$ cat config.mk
export PLATFORM = asap7
export DESIGN_NAME = reg_wb_unit
export DESIGN_NICKNAME = d
export VERILOG_FILES = /design/src/rtl/wb_pkg.sv /design/src/rtl/wb_fifo.sv /design/src/rtl/reg_wb_unit.sv
export SDC_FILE = /design/constraint.sdc
export NUM_CORES = 1
export LEC_CHECK = 0
export ABC_AREA = 1
export BUFFER_PORTS_ARGS = -buffer_cell BUFx4_ASAP7_75t_R
export CORE_MARGIN = 1.2
export CORE_UTILIZATION = 45
export CORNER = TC
export CTS_BUF_LIST = BUFx16f_ASAP7_75t_R
export CTS_CLUSTER_DIAMETER = 20
export DETAILED_ROUTE_END_ITERATION = 8
export SKIP_CTS_REPAIR_TIMING = 1
export SYNTH_ARGS = -nofsm -noshare
export SYNTH_HDL_FRONTEND = slang
export SYNTH_HIERARCHICAL = 1
export SYNTH_MINIMUM_KEEP_SIZE = 0
export SYNTH_SLANG_ARGS = --single-unit
export TNS_END_PERCENT = 100
$ cat constraint.sdc
# times in ps, capacitances in fF
create_clock -name clk -period 430 [get_ports clk]
set_clock_uncertainty 20 [all_clocks]
set_input_delay 21.5 -clock clk [delete_from_list [all_inputs] [get_ports clk]]
set_output_delay 21.5 -clock clk [all_outputs]
set_load 3 [all_outputs]
$ cat src/rtl/wb_pkg.sv
// Shared constants, FSM state and FIFO entry types for the register-file write-back unit.
package wb_pkg;

  localparam int DATA_W = 16;
  localparam int ADDR_W = 4;
  localparam int NREG   = 1 << ADDR_W;
  localparam int DEPTH  = 4;
  localparam int CNT_W  = 3;

  localparam logic [ADDR_W-1:0] ZERO_REG = '0;

  typedef enum logic [1:0] {
    IDLE   = 2'd0,
    SETUP  = 2'd1,
    STROBE = 2'd2,
    HOLD   = 2'd3
  } wb_state_e;

  typedef struct packed {
    logic [ADDR_W-1:0] addr;
    logic [DATA_W-1:0] data;
  } wb_entry_t;

endpackage

$ cat src/rtl/wb_fifo.sv
// Result FIFO for the write-back unit. With WB_BYPASS_EN defined it also exposes every
// entry in age order (index 0 = head/oldest) plus a valid mask for the forwarding search.
module wb_fifo
  import wb_pkg::*;
#(
  parameter int DEPTH = wb_pkg::DEPTH
) (
  input  logic      clk_i,
  input  logic      rst_ni,
  input  logic      push_i,
  input  wb_entry_t entry_i,
  input  logic      pop_i,
  output wb_entry_t head_o,
  output logic      empty_o,
  output logic      full_o
`ifdef WB_BYPASS_EN
  ,
  output wb_entry_t ord_o [DEPTH],
  output logic [DEPTH-1:0] vld_o
`endif
);

  localparam int PW = $clog2(DEPTH);

  wb_entry_t     mem_q [DEPTH];
  logic [PW-1:0] wr_q;
  logic [PW-1:0] rd_q;
  logic [PW:0]   cnt_q;

  always_ff @(posedge clk_i) begin
    if (push_i) mem_q[wr_q] <= entry_i;
  end

  always_ff @(posedge clk_i) begin
    if (!rst_ni) begin
      wr_q  <= '0;
      rd_q  <= '0;
      cnt_q <= '0;
    end else begin
      if (push_i) wr_q <= wr_q + PW'(1);
      if (pop_i)  rd_q <= rd_q + PW'(1);
      case ({push_i, pop_i})
        2'b10:   cnt_q <= cnt_q + (PW+1)'(1);
        2'b01:   cnt_q <= cnt_q - (PW+1)'(1);
        default: cnt_q <= cnt_q;
      endcase
    end
  end

  assign head_o  = mem_q[rd_q];
  assign empty_o = (cnt_q == '0);
  assign full_o  = (cnt_q == (PW+1)'(DEPTH));

`ifdef WB_BYPASS_EN
  always_comb begin
    for (int k = 0; k < DEPTH; k++) begin
      ord_o[k] = mem_q[rd_q + PW'(k)];
      vld_o[k] = ((PW+1)'(k) < cnt_q);
    end
  end
`endif

endmodule

$ cat src/rtl/reg_wb_unit.sv
// Write-back unit: queues MEM results, drives the register file write port with
// setup/strobe/hold sequencing and tracks pending writes. WB_BYPASS_EN enables forwarding.
module reg_wb_unit
  import wb_pkg::*;
#(
  parameter int DEPTH = wb_pkg::DEPTH,
  parameter int CNT_W = wb_pkg::CNT_W
) (
  input  logic              clk,
  input  logic              rst,
  input  logic              in_valid,
  output logic              in_ready,
  input  logic [ADDR_W-1:0] in_addr,
  input  logic [DATA_W-1:0] in_data,
  input  logic              issue_valid,
  input  logic [ADDR_W-1:0] issue_addr,
  output logic              issue_ready,
  input  logic [ADDR_W-1:0] qry_addr_a,
  input  logic [ADDR_W-1:0] qry_addr_b,
  output logic              busy_a,
  output logic              busy_b,
  output logic              fwd_hit_a,
  output logic [DATA_W-1:0] fwd_data_a,
  output logic              fwd_hit_b,
  output logic [DATA_W-1:0] fwd_data_b,
  output logic              rf_write,
  output logic [ADDR_W-1:0] rf_address,
  output logic [DATA_W-1:0] rf_data
);

  // state  | meaning
  // IDLE   | nothing in flight, waiting for a queued result
  // SETUP  | address/data presented, strobe low
  // STROBE | strobe high, file commits on its rising edge
  // HOLD   | strobe low, address/data held, pending counter retires

  typedef struct packed {
    logic              hit;
    logic [DATA_W-1:0] data;
    logic              busy;
  } port_res_t;

  wb_state_e         state_q, state_d;
  logic              rf_write_q, rf_write_d;
  logic [ADDR_W-1:0] rf_addr_q, rf_addr_d;
  logic [DATA_W-1:0] rf_data_q, rf_data_d;
  logic [CNT_W-1:0]  cnt_q [NREG];
  logic [CNT_W-1:0]  cnt_d [NREG];

  logic      fifo_push, fifo_pop, fifo_empty, fifo_full;
  wb_entry_t fifo_head;
  logic      retire, issue_fire;
  port_res_t res_a, res_b;

`ifdef WB_BYPASS_EN
  wb_entry_t        fifo_ord [DEPTH];
  logic [DEPTH-1:0] fifo_vld;
`endif

  assign in_ready  = !fifo_full;
  assign fifo_push = in_valid && !fifo_full && (in_addr != ZERO_REG);

  wb_fifo #(.DEPTH(DEPTH)) u_fifo (
    .clk_i   (clk),
    .rst_ni  (rst),
    .push_i  (fifo_push),
    .entry_i ('{addr: in_addr, data: in_data}),
    .pop_i   (fifo_pop),
    .head_o  (fifo_head),
    .empty_o (fifo_empty),
    .full_o  (fifo_full)
`ifdef WB_BYPASS_EN
    ,
    .ord_o   (fifo_ord),
    .vld_o   (fifo_vld)
`endif
  );

  always_comb begin
    state_d   = state_q;
    rf_addr_d = rf_addr_q;
    rf_data_d = rf_data_q;
    fifo_pop  = 1'b0;
    retire    = 1'b0;
    case (state_q)
      IDLE: begin
        if (!fifo_empty) begin
          fifo_pop  = 1'b1;
          rf_addr_d = fifo_head.addr;
          rf_data_d = fifo_head.data;
          state_d   = SETUP;
        end
      end
      SETUP:  state_d = STROBE;
      STROBE: state_d = HOLD;
      HOLD: begin
        retire = 1'b1;
        if (!fifo_empty) begin
          fifo_pop  = 1'b1;
          rf_addr_d = fifo_head.addr;
          rf_data_d = fifo_head.data;
          state_d   = SETUP;
        end else begin
          state_d = IDLE;
        end
      end
      default: state_d = IDLE;
    endcase
    rf_write_d = (state_d == STROBE);
  end

  always_ff @(posedge clk) begin
    if (!rst) begin
      state_q    <= IDLE;
      rf_write_q <= 1'b0;
      rf_addr_q  <= '0;
      rf_data_q  <= '0;
    end else begin
      state_q    <= state_d;
      rf_write_q <= rf_write_d;
      rf_addr_q  <= rf_addr_d;
      rf_data_q  <= rf_data_d;
    end
  end

  assign rf_write   = rf_write_q;
  assign rf_address = rf_addr_q;
  assign rf_data    = rf_data_q;

  assign issue_ready = (issue_addr == ZERO_REG) || (cnt_q[issue_addr] != '1);
  assign issue_fire  = issue_valid && issue_ready && (issue_addr != ZERO_REG);

  // A retire on a zero counter is dropped, so an issue in that cycle still counts.
  always_comb begin
    for (int r = 0; r < NREG; r++) begin
      logic inc, dec;
      inc = issue_fire && (issue_addr == ADDR_W'(r));
      dec = retire && (rf_addr_q == ADDR_W'(r)) && (cnt_q[r] != '0);
      if (inc && !dec)      cnt_d[r] = cnt_q[r] + CNT_W'(1);
      else if (dec && !inc) cnt_d[r] = cnt_q[r] - CNT_W'(1);
      else                  cnt_d[r] = cnt_q[r];
    end
  end

  always_ff @(posedge clk) begin
    for (int r = 0; r < NREG; r++) begin
      if (!rst) cnt_q[r] <= '0;
      else      cnt_q[r] <= cnt_d[r];
    end
  end

`ifdef WB_BYPASS_EN
  wb_entry_t [DEPTH:0] cand;
  logic [DEPTH:0]      cand_vld;

  // Candidate 0 is the in-flight write (oldest), the FIFO tail is the youngest.
  always_comb begin
    cand[0]     = '{addr: rf_addr_q, data: rf_data_q};
    cand_vld[0] = (state_q == SETUP) || (state_q == STROBE);
    for (int k = 0; k < DEPTH; k++) begin
      cand[k+1]     = fifo_ord[k];
      cand_vld[k+1] = fifo_vld[k];
    end
  end

  function automatic port_res_t fwd_lookup(input logic [ADDR_W-1:0] qry,
                                           input wb_entry_t [DEPTH:0] c,
                                           input logic [DEPTH:0] v,
                                           input logic [CNT_W-1:0] cnt);
    port_res_t r;
    int        nm;
    r  = '0;
    nm = 0;
    for (int k = 0; k <= DEPTH; k++) begin
      if (v[k] && (c[k].addr == qry) && (qry != ZERO_REG)) begin
        r.hit  = 1'b1;
        r.data = c[k].data;
        nm++;
      end
    end
    r.busy = (cnt != '0) && (!r.hit || (int'(cnt) > nm));
    return r;
  endfunction

  assign res_a = fwd_lookup(qry_addr_a, cand, cand_vld, cnt_q[qry_addr_a]);
  assign res_b = fwd_lookup(qry_addr_b, cand, cand_vld, cnt_q[qry_addr_b]);
`else
  assign res_a = '{hit: 1'b0, data: '0, busy: (cnt_q[qry_addr_a] != '0)};
  assign res_b = '{hit: 1'b0, data: '0, busy: (cnt_q[qry_addr_b] != '0)};
`endif

  assign busy_a     = res_a.busy;
  assign fwd_hit_a  = res_a.hit;
  assign fwd_data_a = res_a.data;
  assign busy_b     = res_b.busy;
  assign fwd_hit_b  = res_b.hit;
  assign fwd_data_b = res_b.data;

endmodule
==> results of run 1 <==
[cells in the final DEF, fill, tap and decap left out, types with 41 or more instances in the layout]
| cell | netlist | layout |
|---|---|---|
| AOI21x1 | 77 | 77 |
| NOR2x1 | 161 | 161 |
| OAI21x1 | 65 | 65 |
| AO21x1 | 180 | 180 |
| INVx1 | 152 | 149 |
| BUFx2 | 67 | 41 |
| NAND2x1 | 131 | 131 |
| AND3x1 | 47 | 47 |
| BUFx4 | 0 | 60 |
| DFFHQNx1 | 160 | 160 |
[layout make-up]
class	count	area (µm²)
Clock inverter	10	1.006
Inverter	168	7.829
Tie cell	34	1.487
Multi-Input combinational cell	878	89.87
Fill cell	1807	161.2
Clock buffer	18	5.774
Timing Repair Buffer	152	14.39
Tap cell	134	3.907
Sequential cell	160	46.66
[worst max-delay path: cells and delay by family, from the launching register on]
kind            cells  cell delay [ps]
fa+ha+maj           1               29
flops               1               65
buf+inv             3               59
compound gates      4               79
simple gates        8              144
[stage by stage]
step | hold slack, ps | setup WS, ps | cell area (µm²) | std cells | power (mW)
after floorplan | 7.044 | 25.03 | 154.5 | 1331 | 1.492
after global placement | 37.02 | 12.74 | 161.1 | 1485 | 1.601
after detailed placement | 37.09 | 9.050 | 161.1 | 1485 | 1.600
after CTS | -33.78 | 13.42 | 167.9 | 1513 | 2.088
after global routing | 4.765 | 0.7382 | 170.9 | 1554 | 2.154
final | 6.584 | 17.80 | 170.9 | 1554 | 2.087
[cells in the mapped netlist (2+ instances only)]
cell,number
OR3x1,13
BUFx6f,13
NOR2x2,8
NOR3x2,7
OA211x2,25
NAND2x1,131
OR4x1,23
AND2x2,29
AOI211x1,2
AND3x1,47
BUFx3,4
DFFHQNx1,160
AOI21x1,77
AND4x1,2
NOR3x1,17
NAND3x1,20
AO21x1,180
INVx3,4
XOR2x2,17
INVx2,9
BUFx12f,5
INVx1,152
BUFx2,67
BUFx4f,2
NOR2x1,161
OA21x2,30
OAI21x1,65
AOI22x1,4
FAx1,2
NAND2x2,8
OAI22x1,6
[flip-flops by register name (all words and copies together) (netlist names), named ones only]
name	cells
state_q	2
u_fifo/mem_q	80
cnt_q	48
u_fifo/wr_q	2
u_fifo/rd_q	2
rf_data	16
rf_write	1
u_fifo/cnt_q	3
rf_address	4
[per-layer routing]
layer	routed length, µm	GRT usage, %
M7	0	0
M6	0	0
M5	91	2.046
M4	221	2.423
M3	1653	19.01
M2	1366	21.21
[cells by family after synthesis]
kind of cell | synth area share, %
and+or+nand+nor | 30.48
AOI/OAI and AO/OA | 26.20
buffers and inverters | 10.75
DFF | 30.49
xor gates and xnor gates | 1.782
adders and majority gates | 0.2668
other | 0.02859
[where the power goes]
group,switching [mW],internal (mW),leakage (nW)
registers,0.0960,0.707,36.0
clock network,0.195,0.295,10.1
logic,0.398,0.396,110
total,0.689,1.40,156
[worst paths after layout]
check | startpoint | to | slack [ps] | cells after the start
hold reg to reg | u_fifo/mem_q[2][4] | u_fifo/mem_q[2][4] | 46 | 2
setup / recovery | cnt_q[15][0] | cnt_q[8][2] | 18 | 16
setup reg to reg | cnt_q[15][0] | cnt_q[8][2] | 18 | 16
hold / removal | in_data[1] | u_fifo/mem_q[0][1] | 7 | 4
==> run metrics, run 1 <==
status complete, no violations; ys async rst share 0%; worst hold path class input pin to register; Main synth FF type DFFHQNx1; die footprint 434.3 µm²; share of cells above drive strength 1 23.03%; CP max stage cell DFFHQNx1; Yosys reg bits 160; Via Count 10850; period utilization 95.86%; CTS tree built; Cells after Synth 1298; Core ar. 332.1 µm²; clk buf depth 2; P&R area growth vs syn 11.70%; Critical Path Start Type register; Chip Height 20.84 µm; Routability Congestion 0.6241; Clock Tree Root BUFx16f; Worst-Skew Late Latency 61 ps; IO Pins 95; Max-Cap Viols 0; Worst Path Required 458 ps; initial drt markers 166; CTS H-tree lvls 4; DRC Markers 0; CTS Sinks 160; die width 20.84 µm; final core occ 51.46%; crit end category register; critical path class register to register; Yosys cell types 39; Detail Route Antenna Nets 0; Routed WL per cell 2.144 µm; crit-path max cell delay 65 ps; crit-path cells INVx1 > NAND2x1 > AOI21x1 > OAI21x1 > NAND2x1 > NOR2x1 > NOR2x1 > AOI21x1 > NAND2x2 > NOR2x2 > INVx3 > FAx1 > INVx1 > OAI21x1 > AND3x1 > NOR3x1; drt via density 6.983; setup TNS 0 ps; hpwl dp 2.510 mm; vias in the first global route 9799; Synth top area share 30.49%; DRT Pass-1 Iters 3; crit path DAT 440 ps; leading area contributor after synthesis DFFHQNx1; mean post-synth cell area 0.1179 µm²; Syn. warnings 33; register area share after synthesis 30.49%; FP Rows 67; final worst path period need 412.2 ps; headroom to the max-slew limit 46.59%; Routed WL 3.332 mm; VDD IR max 3967 µV; # setup viols final 0; transition time of the tightest slew-check pin 170.9 ps; grt ovf 0; Leakage 156.4 nW; Crit Path Max Fanout 4; Pwr Density 12210 mW/mm²; Max Fclk 2426 MHz; Mapped Area 153.0 µm²; Initial Utilization 46.07%; Slew Limit Fails 0; Global Route Usage Sum 9.233%; pin count of the biggest net entering global routing 41; TritonCTS Buffers 17; Final nets 1449; Fin. Hold Viols 0; Antenna diodes 0; first-pass GRT wire length 5.119 mm; RSZ-0062 raised after global routing false; main area contributors after synthesis DFFHQNx1, AO21x1, NOR2x1; clock slew at reported path FFs 14 ps; Port-buffer cells 60
Power figures use the tool's default switching activity.
==> run 2, diff against run 1 <==
--- a/config.mk
+++ b/config.mk
@@ -6,7 +6,8 @@
 export NUM_CORES = 1
 export LEC_CHECK = 0
 export ABC_AREA = 1
-export BUFFER_PORTS_ARGS = -buffer_cell BUFx4_ASAP7_75t_R
+export BUFFER_PORTS_ARGS = -buffer_cell BUFx2_ASAP7_75t_R
+export CORE_ASPECT_RATIO = 0.9
 export CORE_MARGIN = 1.2
 export CORE_UTILIZATION = 45
 export CORNER = TC
==> run metrics, run 2 (synthesis gave the netlist of run 1 again) <==
Pwr Density 12390 mW/mm² (+1.4%); Worst-Skew Late Latency 69 ps (+8 ps); Max Fclk 2418 MHz (-0.32%); Chip Height 19.89 µm (-4.5%); number of flip-flops in the largest register 80 (unchanged); routed wire length on M4 211 µm (-4.5%); P&R area growth vs syn 13.43%; drt via density 6.923 (-0.86%); Via Count 11040 (+1.8%); Fin. Hold Viols 2 (+2); Leakage 157.1 nW (+0.43%); FP Rows 64 (-4.5%); share of cells above drive strength 1 25.56% (+2.5 points); hpwl dp 2.477 mm (-1.3%); Power, Total 2.150 mW (+3.0%); Routed WL per cell 2.095 µm (-2.3%); final hold slack -1.197 ps (-7.781 ps); failing checks negative hold slack; critical path class register to register; worst hold path class input pin to register; Final nets 1492 (+3.0%); Top reg by flops u_fifo/mem_q; VDD IR max 4219 µV (+6.4%); Initial Utilization 45.68% (-0.39 points); Max-Cap Viols 0 (unchanged); crit path DAT 434 ps (-6 ps); headroom to the max-slew limit 50.82% (+4.2 points); DRT M2 WL 1.396 mm (+2.2%); die footprint 434.4 µm² (about the same); Setup WS post-layout 16.49 ps (-1.313 ps); DRC Markers 0 (unchanged); Core ar. 335.0 µm² (+0.86%); Clock Tree Root BUFx16f; CTS H-tree lvls 4 (unchanged); Slew Limit Fails 0 (unchanged); dpl ws 5.992 ps (-3.058 ps); Global Route Usage Sum 9.272% (+0.039 points); grt ovf 0 (unchanged); initial drt markers 176 (+6.0%); vias in the first global route 9932 (+1.4%); transition time of the tightest slew-check pin 157.4 ps (-13.53 ps); IO Pins 95 (unchanged); M3 WL 1.648 mm (-0.30%); CTS Sinks 160 (unchanged); commonest non-fill, non-tap cells in the layout AO21x1, NOR2x1, DFFHQNx1; Detail Route Antenna Nets 0 (unchanged); die width 21.84 µm (+4.8%); period utilization 96.17% (+0.31 points); Routability Congestion 0.5949 (-4.7%); TritonCTS Buffers 17 (unchanged); DRT Pass-1 Iters 4 (+1); Routed WL 3.342 mm (+0.30%); Worst Path Required 451 ps (-7 ps); clock slew at reported path FFs 13 ps (about the same); clk buf depth 2 (unchanged); Critical Path Start Type register; status finished, violations left; pin count of the biggest net entering global routing 41 (unchanged); first-pass GRT wire length 5.136 mm (+0.33%); Crit Path Max Fanout 4 (unchanged); # setup viols final 0 (unchanged); final worst path period need 413.5 ps (+1.313 ps); crit end category register; Antenna diodes 0 (unchanged); most common cell after layout, fill and taps aside AO21x1; CTS tree built; Port-buffer cells 60 (unchanged)
[run 2: changes by cell type in the layout (fill, tap and decap cells not counted), sizes merged]
cell	change
BUF	+44
CKINVDC	+4
INV	-1
[run 2: layer usage]
| layer | track usage (%) | vias to the layer above | part of all wire (%) |
|---|---|---|---|
| M1 | - | 4496 | - |
| M2 | 21.71 | 5978 | 42 |
| M3 | 18.69 | 475 | 49 |
| M4 | 2.375 | 93 | 6.3 |
| M5 | 2.120 | 0 | 2.6 |
| M6 | 0 | 0 | 0 |
| M7 | 0 | - | 0 |
[run 2: cell type report]
cell class                 instances  area (µm²)
clock buffer                      19       6.094
clock inverter                    13       2.333
fill                            1797       161.4
inverter                         168       7.829
multi-input combinational        878       89.87
sequential                       160       46.66
tap                              128       3.732
tie                               34       1.487
timing repair buffer             195       15.56
[run 2: where the power goes]
| group | switching, mW | internal [mW] |
|---|---|---|
| combinational | 0.406 | 0.404 |
| sequential | 0.0948 | 0.706 |
| clock | 0.220 | 0.320 |
| total | 0.720 | 1.43 |
[run 2: critical path, cell delays in order (launching register included)]
cell,delay (ps)
DFFHQNx1,67
INVx2,22
NAND2x1,13
AOI21x1,15
OAI21x1,13
NAND2x1,21
NOR2x1,16
NOR2x1,19
AOI21x1,30
NAND2x2,29
NOR2x2,18
INVx3,13
FAx1,23
INVx1,20
OAI21x1,16
AND3x1,21
NOR3x1,11
[run 2: per-stage QoR]
step | area, µm² | std cells | setup TNS, ps | util (%)
2_1_floorplan | 154.5 | 1331 | 0 | -
3_3_place_gp | 158.9 | 1479 | 0 | 47.43
3_5_place_dp | 158.9 | 1479 | 0 | 47.43
4_1_cts | 167.3 | 1511 | 0 | 49.95
5_1_grt | 173.6 | 1595 | -0.2973 | 51.81
6_report | 173.6 | 1595 | 0 | 51.81
[run 2: worst paths after layout]
path,from,to,slack [ps],cells after the start
worst min-delay path,in_addr[3],u_fifo/mem_q[1][19],-1,4
worst min register to register,u_fifo/rd_q[1],register,39,2
worst max register to register,cnt_q[5][1],cnt_q[15][2],16,16
worst max-delay path,cnt_q[5][1],cnt_q[15][2],16,16
